## config.mk

```make
export PLATFORM = ihp-sg13g2
export DESIGN_NAME = needs_monitor
export DESIGN_NICKNAME = d
export VERILOG_FILES = /design/src/rtl/needs_pkg.sv /design/src/rtl/need_channel.sv /design/src/rtl/needs_monitor.sv
export SDC_FILE = /design/constraint.sdc
export NUM_CORES = 1
export LEC_CHECK = 0
export BUFFER_PORTS_ARGS = -buffer_cell sg13g2_buf_2
export CORE_MARGIN = 18
export CORE_UTILIZATION = 53
export CTS_CLUSTER_DIAMETER = 50
export DETAILED_ROUTE_END_ITERATION = 8
export PLACE_DENSITY = 0.79
export SLEW_MARGIN = 5
export SYNTH_ARGS = -nofsm -noshare
export SYNTH_HDL_FRONTEND = slang
export SYNTH_SLANG_ARGS = --single-unit
export TNS_END_PERCENT = 20
```

## constraint.sdc

```tcl
create_clock -name clk -period 1.05 [get_ports clk]
set_input_delay 0.105 -clock clk [delete_from_list [all_inputs] [get_ports clk]]
set_output_delay 0.105 -clock clk [all_outputs]
set_load 0.005 [all_outputs]
```

## src/rtl/needs_pkg.sv

```systemverilog
// Shared constants for the need monitor: default parameters, need indices,
// and a helper that returns the critical (all-ones) level for a given width.
// Ports: none (package only).
package needs_pkg;

  // Default configuration for the six-need tamagotchi core.
  localparam int              NUM_NEEDS_DEF   = 6;
  localparam int              WIDTH_DEF       = 4;
  localparam int              WARN_LEVEL_DEF  = 12;
  localparam int              CLEAR_LEVEL_DEF = 9;
  localparam int              PERSIST_DEF     = 2;
  localparam logic [5:0]      FATAL_MASK_DEF  = 6'b011111;

  // Need channel indices; index 0 has the highest display priority.
  localparam int HUNGER    = 0;
  localparam int HAPPINESS = 1;
  localparam int HEALTH    = 2;
  localparam int HYGIENE   = 3;
  localparam int ENERGY    = 4;
  localparam int SOCIAL    = 5;

  // Critical level is the saturated counter value 2^width-1.
  function automatic int crit_level(input int width);
    return (1 << width) - 1;
  endfunction

endpackage

```

## src/rtl/need_channel.sv

```systemverilog
// One need channel: persistence counter plus a flag with warn/clear hysteresis.
// Latency: flag_o is registered; flag_next_o and rise_o are the same-cycle next state.
// Backpressure: none; a sample is evaluated on every cycle sample_i is high.
// Ports:
//   clk, rst         clock, asynchronous active-high reset
//   sample_i         evaluate level_i this cycle (already gated by the death state)
//   level_i          current need level, 0 = satisfied, all-ones = critical
//   kill_i           death entry: force the flag on and clear the counter
//   revive_i         clear flag and counter; overrides kill_i and sample_i
//   flag_o           registered flag
//   flag_next_o      flag value that will be registered on the next edge
//   rise_o           next-state strobe: this sample sets a flag that is currently 0
module need_channel #(
  parameter int WIDTH       = 4,
  parameter int WARN_LEVEL  = 12,
  parameter int CLEAR_LEVEL = 9,
  parameter int PERSIST     = 2
) (
  input  logic             clk,
  input  logic             rst,
  input  logic             sample_i,
  input  logic [WIDTH-1:0] level_i,
  input  logic             kill_i,
  input  logic             revive_i,
  output logic             flag_o,
  output logic             flag_next_o,
  output logic             rise_o
);

  localparam int               CW        = $clog2(PERSIST + 1);
  localparam logic [CW-1:0]    PERSIST_C = CW'(PERSIST);
  localparam logic [WIDTH-1:0] WARN_C    = WIDTH'(WARN_LEVEL);
  localparam logic [WIDTH-1:0] CLEAR_C   = WIDTH'(CLEAR_LEVEL);

  logic [CW-1:0] cnt_q, cnt_d;
  logic [CW-1:0] cnt_inc;
  logic          flag_q, flag_d;

  // Saturating increment: once at PERSIST the counter stays there while
  // the level remains at or above the warn threshold.
  assign cnt_inc = (cnt_q == PERSIST_C) ? cnt_q : cnt_q + 1'b1;

  always_comb begin
    cnt_d  = cnt_q;
    flag_d = flag_q;
    rise_o = 1'b0;
    if (revive_i) begin
      cnt_d  = '0;
      flag_d = 1'b0;
    end else if (kill_i) begin
      cnt_d  = '0;
      flag_d = 1'b1;
    end else if (sample_i) begin
      if (level_i >= WARN_C) begin
        cnt_d = cnt_inc;
        if (cnt_inc == PERSIST_C) begin
          flag_d = 1'b1;
        end
      end else if (level_i > CLEAR_C) begin
        // Hysteresis band: the run of qualifying samples is broken but
        // the flag keeps its current value.
        cnt_d = '0;
      end else begin
        cnt_d  = '0;
        flag_d = 1'b0;
      end
      rise_o = flag_d & ~flag_q;
    end
  end

  always_ff @(posedge clk or posedge rst) begin
    if (rst) begin
      cnt_q  <= '0;
      flag_q <= 1'b0;
    end else begin
      cnt_q  <= cnt_d;
      flag_q <= flag_d;
    end
  end

  assign flag_o      = flag_q;
  assign flag_next_o = flag_d;

endmodule

```

## src/rtl/needs_monitor.sv

```systemverilog
// Need evaluator: per-need filtered flags, latched death, priority top need, alert pulse.
// Latency: every output is registered; a sample is visible one cycle after its edge.
// Backpressure: none; samples are taken whenever sample_en is high.
// Ports:
//   clk, rst     clock, asynchronous active-high reset
//   sample_en    game tick; needs are evaluated only when high
//   levels       packed need levels, need i at [i*WIDTH +: WIDTH]
//   revive       clears death, flags and counters regardless of sample_en
//   need_flags   per-need active flags
//   dead         latched death state
//   top_need     lowest-index active flag (0 when none, 0 while dead)
//   top_valid    any flag active
//   alert        one-cycle pulse on a new flag or on entering death
module needs_monitor
  import needs_pkg::*;
#(
  parameter int                   NUM_NEEDS   = NUM_NEEDS_DEF,
  parameter int                   WIDTH       = WIDTH_DEF,
  parameter int                   WARN_LEVEL  = WARN_LEVEL_DEF,
  parameter int                   CLEAR_LEVEL = CLEAR_LEVEL_DEF,
  parameter int                   PERSIST     = PERSIST_DEF,
  parameter logic [NUM_NEEDS-1:0] FATAL_MASK  = FATAL_MASK_DEF
) (
  input  logic                         clk,
  input  logic                         rst,
  input  logic                         sample_en,
  input  logic [NUM_NEEDS*WIDTH-1:0]   levels,
  input  logic                         revive,
  output logic [NUM_NEEDS-1:0]         need_flags,
  output logic                         dead,
  output logic [$clog2(NUM_NEEDS)-1:0] top_need,
  output logic                         top_valid,
  output logic                         alert
);

  localparam int               TW     = $clog2(NUM_NEEDS);
  localparam logic [WIDTH-1:0] CRIT_C = WIDTH'(crit_level(WIDTH));

  logic [NUM_NEEDS-1:0] crit_hit;
  logic [NUM_NEEDS-1:0] flags_q;
  logic [NUM_NEEDS-1:0] flags_d;
  logic [NUM_NEEDS-1:0] rise;
  logic                 fatal;
  logic                 kill;
  logic                 chan_sample;

  logic                 dead_q, dead_d;
  logic [TW-1:0]        top_q, top_d;
  logic                 valid_q, valid_d;
  logic                 alert_q, alert_d;

  // A dead pet ignores samples entirely until revived.
  assign chan_sample = sample_en & ~dead_q;
  assign fatal       = chan_sample & (|crit_hit);
  // Revive beats a coincident fatal sample; the fatal level is simply
  // evaluated again on the next tick.
  assign kill        = fatal & ~revive;

  for (genvar i = 0; i < NUM_NEEDS; i++) begin : g_need
    assign crit_hit[i] = FATAL_MASK[i] && (levels[i*WIDTH +: WIDTH] == CRIT_C);

    need_channel #(
      .WIDTH      (WIDTH),
      .WARN_LEVEL (WARN_LEVEL),
      .CLEAR_LEVEL(CLEAR_LEVEL),
      .PERSIST    (PERSIST)
    ) u_chan (
      .clk        (clk),
      .rst        (rst),
      .sample_i   (chan_sample),
      .level_i    (levels[i*WIDTH +: WIDTH]),
      .kill_i     (kill),
      .revive_i   (revive),
      .flag_o     (flags_q[i]),
      .flag_next_o(flags_d[i]),
      .rise_o     (rise[i])
    );
  end

  assign dead_d = revive ? 1'b0 : (dead_q | fatal);

  // Priority encoder on the next-state flags so top_need lines up with
  // need_flags. While dead every flag is set, which naturally yields 0.
  always_comb begin
    top_d   = '0;
    valid_d = |flags_d;
    for (int i = NUM_NEEDS - 1; i >= 0; i--) begin
      if (flags_d[i]) begin
        top_d = TW'(i);
      end
    end
  end

  // Channel rise strobes are already suppressed under revive and kill, so
  // death entry is the only other source of an alert.
  assign alert_d = (|rise) | (dead_d & ~dead_q);

  always_ff @(posedge clk or posedge rst) begin
    if (rst) begin
      dead_q  <= 1'b0;
      top_q   <= '0;
      valid_q <= 1'b0;
      alert_q <= 1'b0;
    end else begin
      dead_q  <= dead_d;
      top_q   <= top_d;
      valid_q <= valid_d;
      alert_q <= alert_d;
    end
  end

  assign need_flags = flags_q;
  assign dead       = dead_q;
  assign top_need   = top_q;
  assign top_valid  = valid_q;
  assign alert      = alert_q;

endmodule

```

======== After elaboration in Yosys (flattened, before gate mapping) ========
Index checks and enable logic that the tools add are counted.
W data, S select, Z words.
word-level totals
  output and inout bits ................... 12
  register bits ........................... 24
  word-level logic and storage cells ...... 184
  input bits .............................. 28
operators by class
  mux-type cells .......................... 109
  $lt $le $gt $ge ......................... 12
  $add $sub $neg .......................... 6
  bitwise operators ....................... 20
  reductions and logical operators ........ 4
  equal/unequal tests ..................... 17
operators by type and width
  kind                   count
  $mux W1                73
  $mux W2                30
  $eq A2 B2 Y1 const B   12
  $ge A4 B4 Y1 const B   6
  $gt A4 B4 Y1 const B   6
  $eq A4 B4 Y1 const B   5
  $mux W3                6
  $add A2 B1 Y2 const B  6
  $reduce_or A6 Y1       2
  $and A1 B1 Y1          10
  $not A1 Y1             8
  $reduce_or A5 Y1       1
  $reduce_bool A3 Y1     1
  $or A1 B1 Y1           2

======== Longest topological paths before layout ========
  depth after elaboration ................. 17
  depth in mapped cells ................... 6

======== Modules after synthesis ========
A second synthesis with hierarchy kept.
second synthesis, totals
  cell total of the unflattened synthesis .. 169
  area total of the unflattened synthesis .. 2,572.8 um^2
by module, submodules not included
  module         seq. area each (um^2)  area an instance (um^2)  instances  cells an instance
  need_channel   147.0                  330.2                    6          22
  needs_monitor  293.9                  591.5                    1          37

======== Worst setup path after synthesis ========
OpenSTA, ideal clock, no wires.
  path type ............................... flip-flop to flip-flop
  start point ............................. register dead_q, in the netlist dead
  end point ............................... register top_q[2], in the netlist top_need[2]
  data arrival time ....................... 0.816 ns
  cell stages (with the launch flop) ...... 7
  path slack .............................. 0.107 ns
  data required time ...................... 0.924 ns
  buffers on the path ..................... 1
  clock period less this slack ............ 0.943 ns
  cells stage by stage .................... dfrbpq_1 -> nor2b_2 -> buf_2 -> a21oi_1 -> a21oi_1 -> nand3_1 -> nor3_2
between the ends
  word-level cells in the longest chain between the ends .. 12
  elaborated cells between the ends (all ways) .. 28
RTL lines
  element                 line                  RTL
  start, declared         needs_monitor.sv:47   logic dead_q, dead_d;
  start signal, assigned  needs_monitor.sv:100  dead_q <= 1'b0;
  start signal, assigned  needs_monitor.sv:105  dead_q <= dead_d;
  $not A1 Y1 (*)          needs_monitor.sv:53   assign chan_sample = sample_en & ~dead_q;
  $and A1 B1 Y1 (*)       needs_monitor.sv:53
  $and A1 B1 Y1           needs_monitor.sv:54   assign fatal = chan_sample & (|crit_hit);
  $and A1 B1 Y1           needs_monitor.sv:57   assign kill = fatal & ~revive;
  $mux W1                 need_channel.sv:50    end else if (kill_i) begin
  $mux W1                 need_channel.sv:47    if (revive_i) begin
  $mux W3 (5 in series)   needs_monitor.sv:88   if (flags_d[i]) begin
  $mux W3 (*)             needs_monitor.sv:88
  via top_d[2]            needs_monitor.sv:48   logic [TW-1:0] top_q, top_d;
  end signal, assigned    needs_monitor.sv:106  top_q <= top_d;
  end, declared           needs_monitor.sv:48
The timed path passes the listed nets; every way through them passes the cells marked *.
A chain may end at the register's enable or synchronous reset.

======== Worst setup path in the final report ========
  start point ............................. register dead_q, in the netlist dead
  end point ............................... register valid_q, in the netlist top_valid
between the ends
  word-level cells in the longest chain between the ends .. 7
  elaborated cells between the ends (all ways) .. 23
RTL lines
  element               line                  RTL
  $not A1 Y1 (*)        needs_monitor.sv:53
  $and A1 B1 Y1 (*)     needs_monitor.sv:53
  $and A1 B1 Y1         needs_monitor.sv:54
  $and A1 B1 Y1         needs_monitor.sv:57
  $mux W1               need_channel.sv:50
  $mux W1               need_channel.sv:47
  $reduce_or A6 Y1 (*)  needs_monitor.sv:86   valid_d = |flags_d;
  via valid_d           needs_monitor.sv:49   logic valid_q, valid_d;
  end signal, assigned  needs_monitor.sv:107  valid_q <= valid_d;
  end, declared         needs_monitor.sv:49
Marks and branches as above.

==> results.sh <==
export IMPL_avgSynthCellArea_um2=15.4
export IMPL_totalWireLength_um=5500
export IMPL_antenna_cells=0
export IMPL_layout_area_seq_um2=1180
export IMPL_clk_pin_slew_ns=0.06
export IMPL_row_count=17
export IMPL_multi_input_area_um2=1100
export IMPL_grt_pass1_wl_um=8530
export IMPL_timing_rr_end="top_valid"
export IMPL_critPathTopFamily="simple AND/OR/NAND/NOR gates"
export IMPL_finalNonFillerCells=238
export IMPL_dieArea_um2=10700
export IMPL_dp_cells=221
export IMPL_core_area_um2=4320
export IMPL_ir_drop_v=0.00371
export IMPL_max_freq_mhz=954
export IMPL_root_buffer="buf_2"
export IMPL_synth_distinct_cells=25
export IMPL_floorplan_initialDensity=0.558
export IMPL_seqPwrFrac=0.692
export IMPL_p_int_w=0.00155
export IMPL_synth_area_um2=2410
export IMPL_reg2reg_depth=7
export IMPL_drt_iter0_markers=102
export IMPL_dp_hpwl_um=4330
export IMPL_reg2reg_from="dead"
export IMPL_grt_use_total=0.0723
export IMPL_critPathMaxStageDelay_ns=0.20
export IMPL_period_share=0.998
export IMPL_rsz0062_at_grt="true"
export IMPL_ys_seq_elements=24
export IMPL_clkSinkCount=24
export IMPL_required_ns=1.13
export IMPL_p_leak_nw=91.1
export IMPL_port_buffers=38
export IMPL_dr_total_vias=1489
export IMPL_syn_inst=157
export IMPL_synth_seq_area_share=0.488
export IMPL_critPathSlowestCell="dfrbpq_2"
export IMPL_area_growth_pct=29.8
export IMPL_fin_skew_ns=0.00750
export IMPL_tightest_slew_ns=0.233
export IMPL_cts_tree="done"
export IMPL_arrival_ns=1.13
export IMPL_hold_path_depth=3
export IMPL_syn_nets=185
export IMPL_cts_made_buffers=5
export IMPL_wl_per_cell_um=23.1
export IMPL_period_minus_slack_ns=1.05
export IMPL_startpoint="dead"
export IMPL_cts_max_level=2
export IMPL_drt_first_pass_iters=4
export IMPL_power_density_nw_per_um2=615
export IMPL_drv_fanout=0
export IMPL_die_w_um=103
export IMPL_place_congestion=0.512
export IMPL_clock_latency_ns=0.20
export IMPL_pwr_share_comb=0.163
export IMPL_p_sw_frac=0.195
export IMPL_overflow=0
export IMPL_crit_chain="nor2b_2, buf_8, nand2_2, a22oi_1, buf_1, and4_1, a21oi_2"
export IMPL_via_per_inst=6.26
export IMPL_grt_max_degree=9
export IMPL_worst_hold_path_endpoint="top_need[2]"
export IMPL_critPathLaunchType="register"
export IMPL_final_hold_viol_count=0
export IMPL_pin_count=40
export IMPL_layout_drive_gt1_share=0.261
export IMPL_cp_num_buf_inv=2
export IMPL_nets=268
export IMPL_die_h_um=103
export IMPL_clk_path_buf_depth=2
export IMPL_antenna_found_initial=0
export IMPL_pre_cts_ws_ns=-0.0334
export IMPL_status="complete, no violations"
export IMPL_ant_nets=0
export IMPL_timing_final_ws_setup_ns=0.00194
export IMPL_setup_viol_count_final=0
export IMPL_metal4_length_um=225
export IMPL_path_max_fanout=7
export IMPL_hold_path_class="input port to register"
export IMPL_grt_pass1_vias=1433
export IMPL_endpoint_kind="register"
export IMPL_relSlewSlack=0.907
export IMPL_cap_violations=0
export IMPL_r2r_setup_slack_ns=0.002
export IMPL_fill_cells=208
export IMPL_utilization=0.725
export IMPL_crit_type="register to register"
export IMPL_p_switching_w=0.000375
export IMPL_n_tap_cell=0
export IMPL_power_w=0.00193
export IMPL_ys_warn_count=1
export IMPL_hold_buffers=0
export IMPL_wl_metal2_um=3000
export IMPL_finalMaxSlewViolations=0
export IMPL_timing_critical_path_depth=7
export IMPL_drc=0
export IMPL_hp_start="revive"
export IMPL_wl_metal3_um=2280
export IMPL_pwr_share_clk=0.145
## Yosys cell counts (all sizes together)
cell type / number / share of area
and4: 2 / 0.012
a21o: 3 / 0.016
nand4: 8 / 0.036
buf: 11 / 0.038
nand2b: 1 / 0.0060
nor2: 12 / 0.036
nor3: 11 / 0.047
dfrbpq: 24 / 0.49
nor4: 1 / 0.0045
a22oi: 14 / 0.063
nand3b: 2 / 0.011
nor2b: 4 / 0.017
a221oi: 1 / 0.0060
xnor2: 6 / 0.036
nand2: 12 / 0.036
o21ai: 8 / 0.030
and3: 1 / 0.0053
inv: 15 / 0.034
nand3: 1 / 0.0038
and2: 3 / 0.011
a21oi: 17 / 0.064
## power by group through the flow
stage	clock network (W)	logic (W)	registers (W)
6_report	0.000280	0.000314	0.00133
5_1_grt	0.000331	0.000345	0.00133
4_1_cts	0.000286	0.000280	0.00133
3_5_place_dp	0	0.000277	0.00136
3_3_place_gp	0	0.000264	0.00135
2_1_floorplan	0	0.000150	0.00135
## logic make-up (layout without fill, tap and decap cells)
logic type             Yosys count  after routing  share of synthesized area
flip-flops                      24             24                      0.488
buffers and inverters           26            107                     0.0715
AND/OR/NAND/NOR                 58             58                      0.226
XOR/XNOR                         6              6                     0.0361
AO/OA/AOI/OAI                   43             43                      0.179
## worst max-delay path by stage
| stage | slack, ns | to |
|---|---|---|
| floorplan | 0.11 | top_need[2] |
| global placement | 0.01 | g_need[1].u_chan.cnt_q[1] |
| detailed placement | -0.03 | top_need[2] |
| CTS | 0.004 | top_need[2] |
| global route | -0.07 | top_need[2] |
| finish | 0.002 | top_valid |
## timing repair
action                                 in CTS  in global routing
resized for setup                           1                 11
setup buffers                               0                 12
setup endpoints to repair                   1                 10
endpoints found under the hold margin       0                  0
pin swaps                                   0                 11
## cells in the final DEF, fill, tap and decap left out, types with 2 or more instances in the layout
cell and n:
a21o_1 3, a21oi_1 12, a21oi_2 5, a22oi_1 14, and2_1 3, and4_1 2, buf_1 42, buf_2 49
dfrbpq_1 23, inv_1 15, nand2_1 10, nand2_2 2, nand3b_1 2, nand4_1 8, nor2_1 12, nor2b_1 3
nor3_1 9, nor3_2 2, o21ai_1 8, xnor2_1 6
## metal layers
metal   global-route usage  part of all wire  up-vias
Metal4            0.000457             0.041        2
Metal1                   -                 -      734
Metal3               0.107              0.41       58
Metal5                   0           0.00036        -
Metal2               0.193              0.54      695
## worst min-delay path: stages
cell,delay (ns)
buf_2,0.07
nand3b_1,0.11
nor3_2,0.04
## per-stage QoR
step	TNS, ns	hold slack [ns]	cell area [um2]
detailed placement	-0.0687	0.327	2940
finish	0	0.161	3130
floorplan	0	0.229	2410
global route	-0.562	0.140	3130
global placement	0	0.323	2940
CTS	0	0.146	2990
## cell type report
type / instances / share of cell area
sequential: 24 / 0.376
multi-input combinational: 107 / 0.351
timing repair buffer: 87 / 0.232
inverter: 15 / 0.0261
clock buffer: 5 / 0.0145
## registers in the layout (all words and copies together) (netlist names)
| register | count |
|---|---|
| g_need.u_chan.cnt_q | 12 |
| top_need | 3 |
| g_need.u_chan.flag_o | 6 |
| dead | 1 |
| top_valid | 1 |
| alert | 1 |
Power figures use the tool's default switching activity.
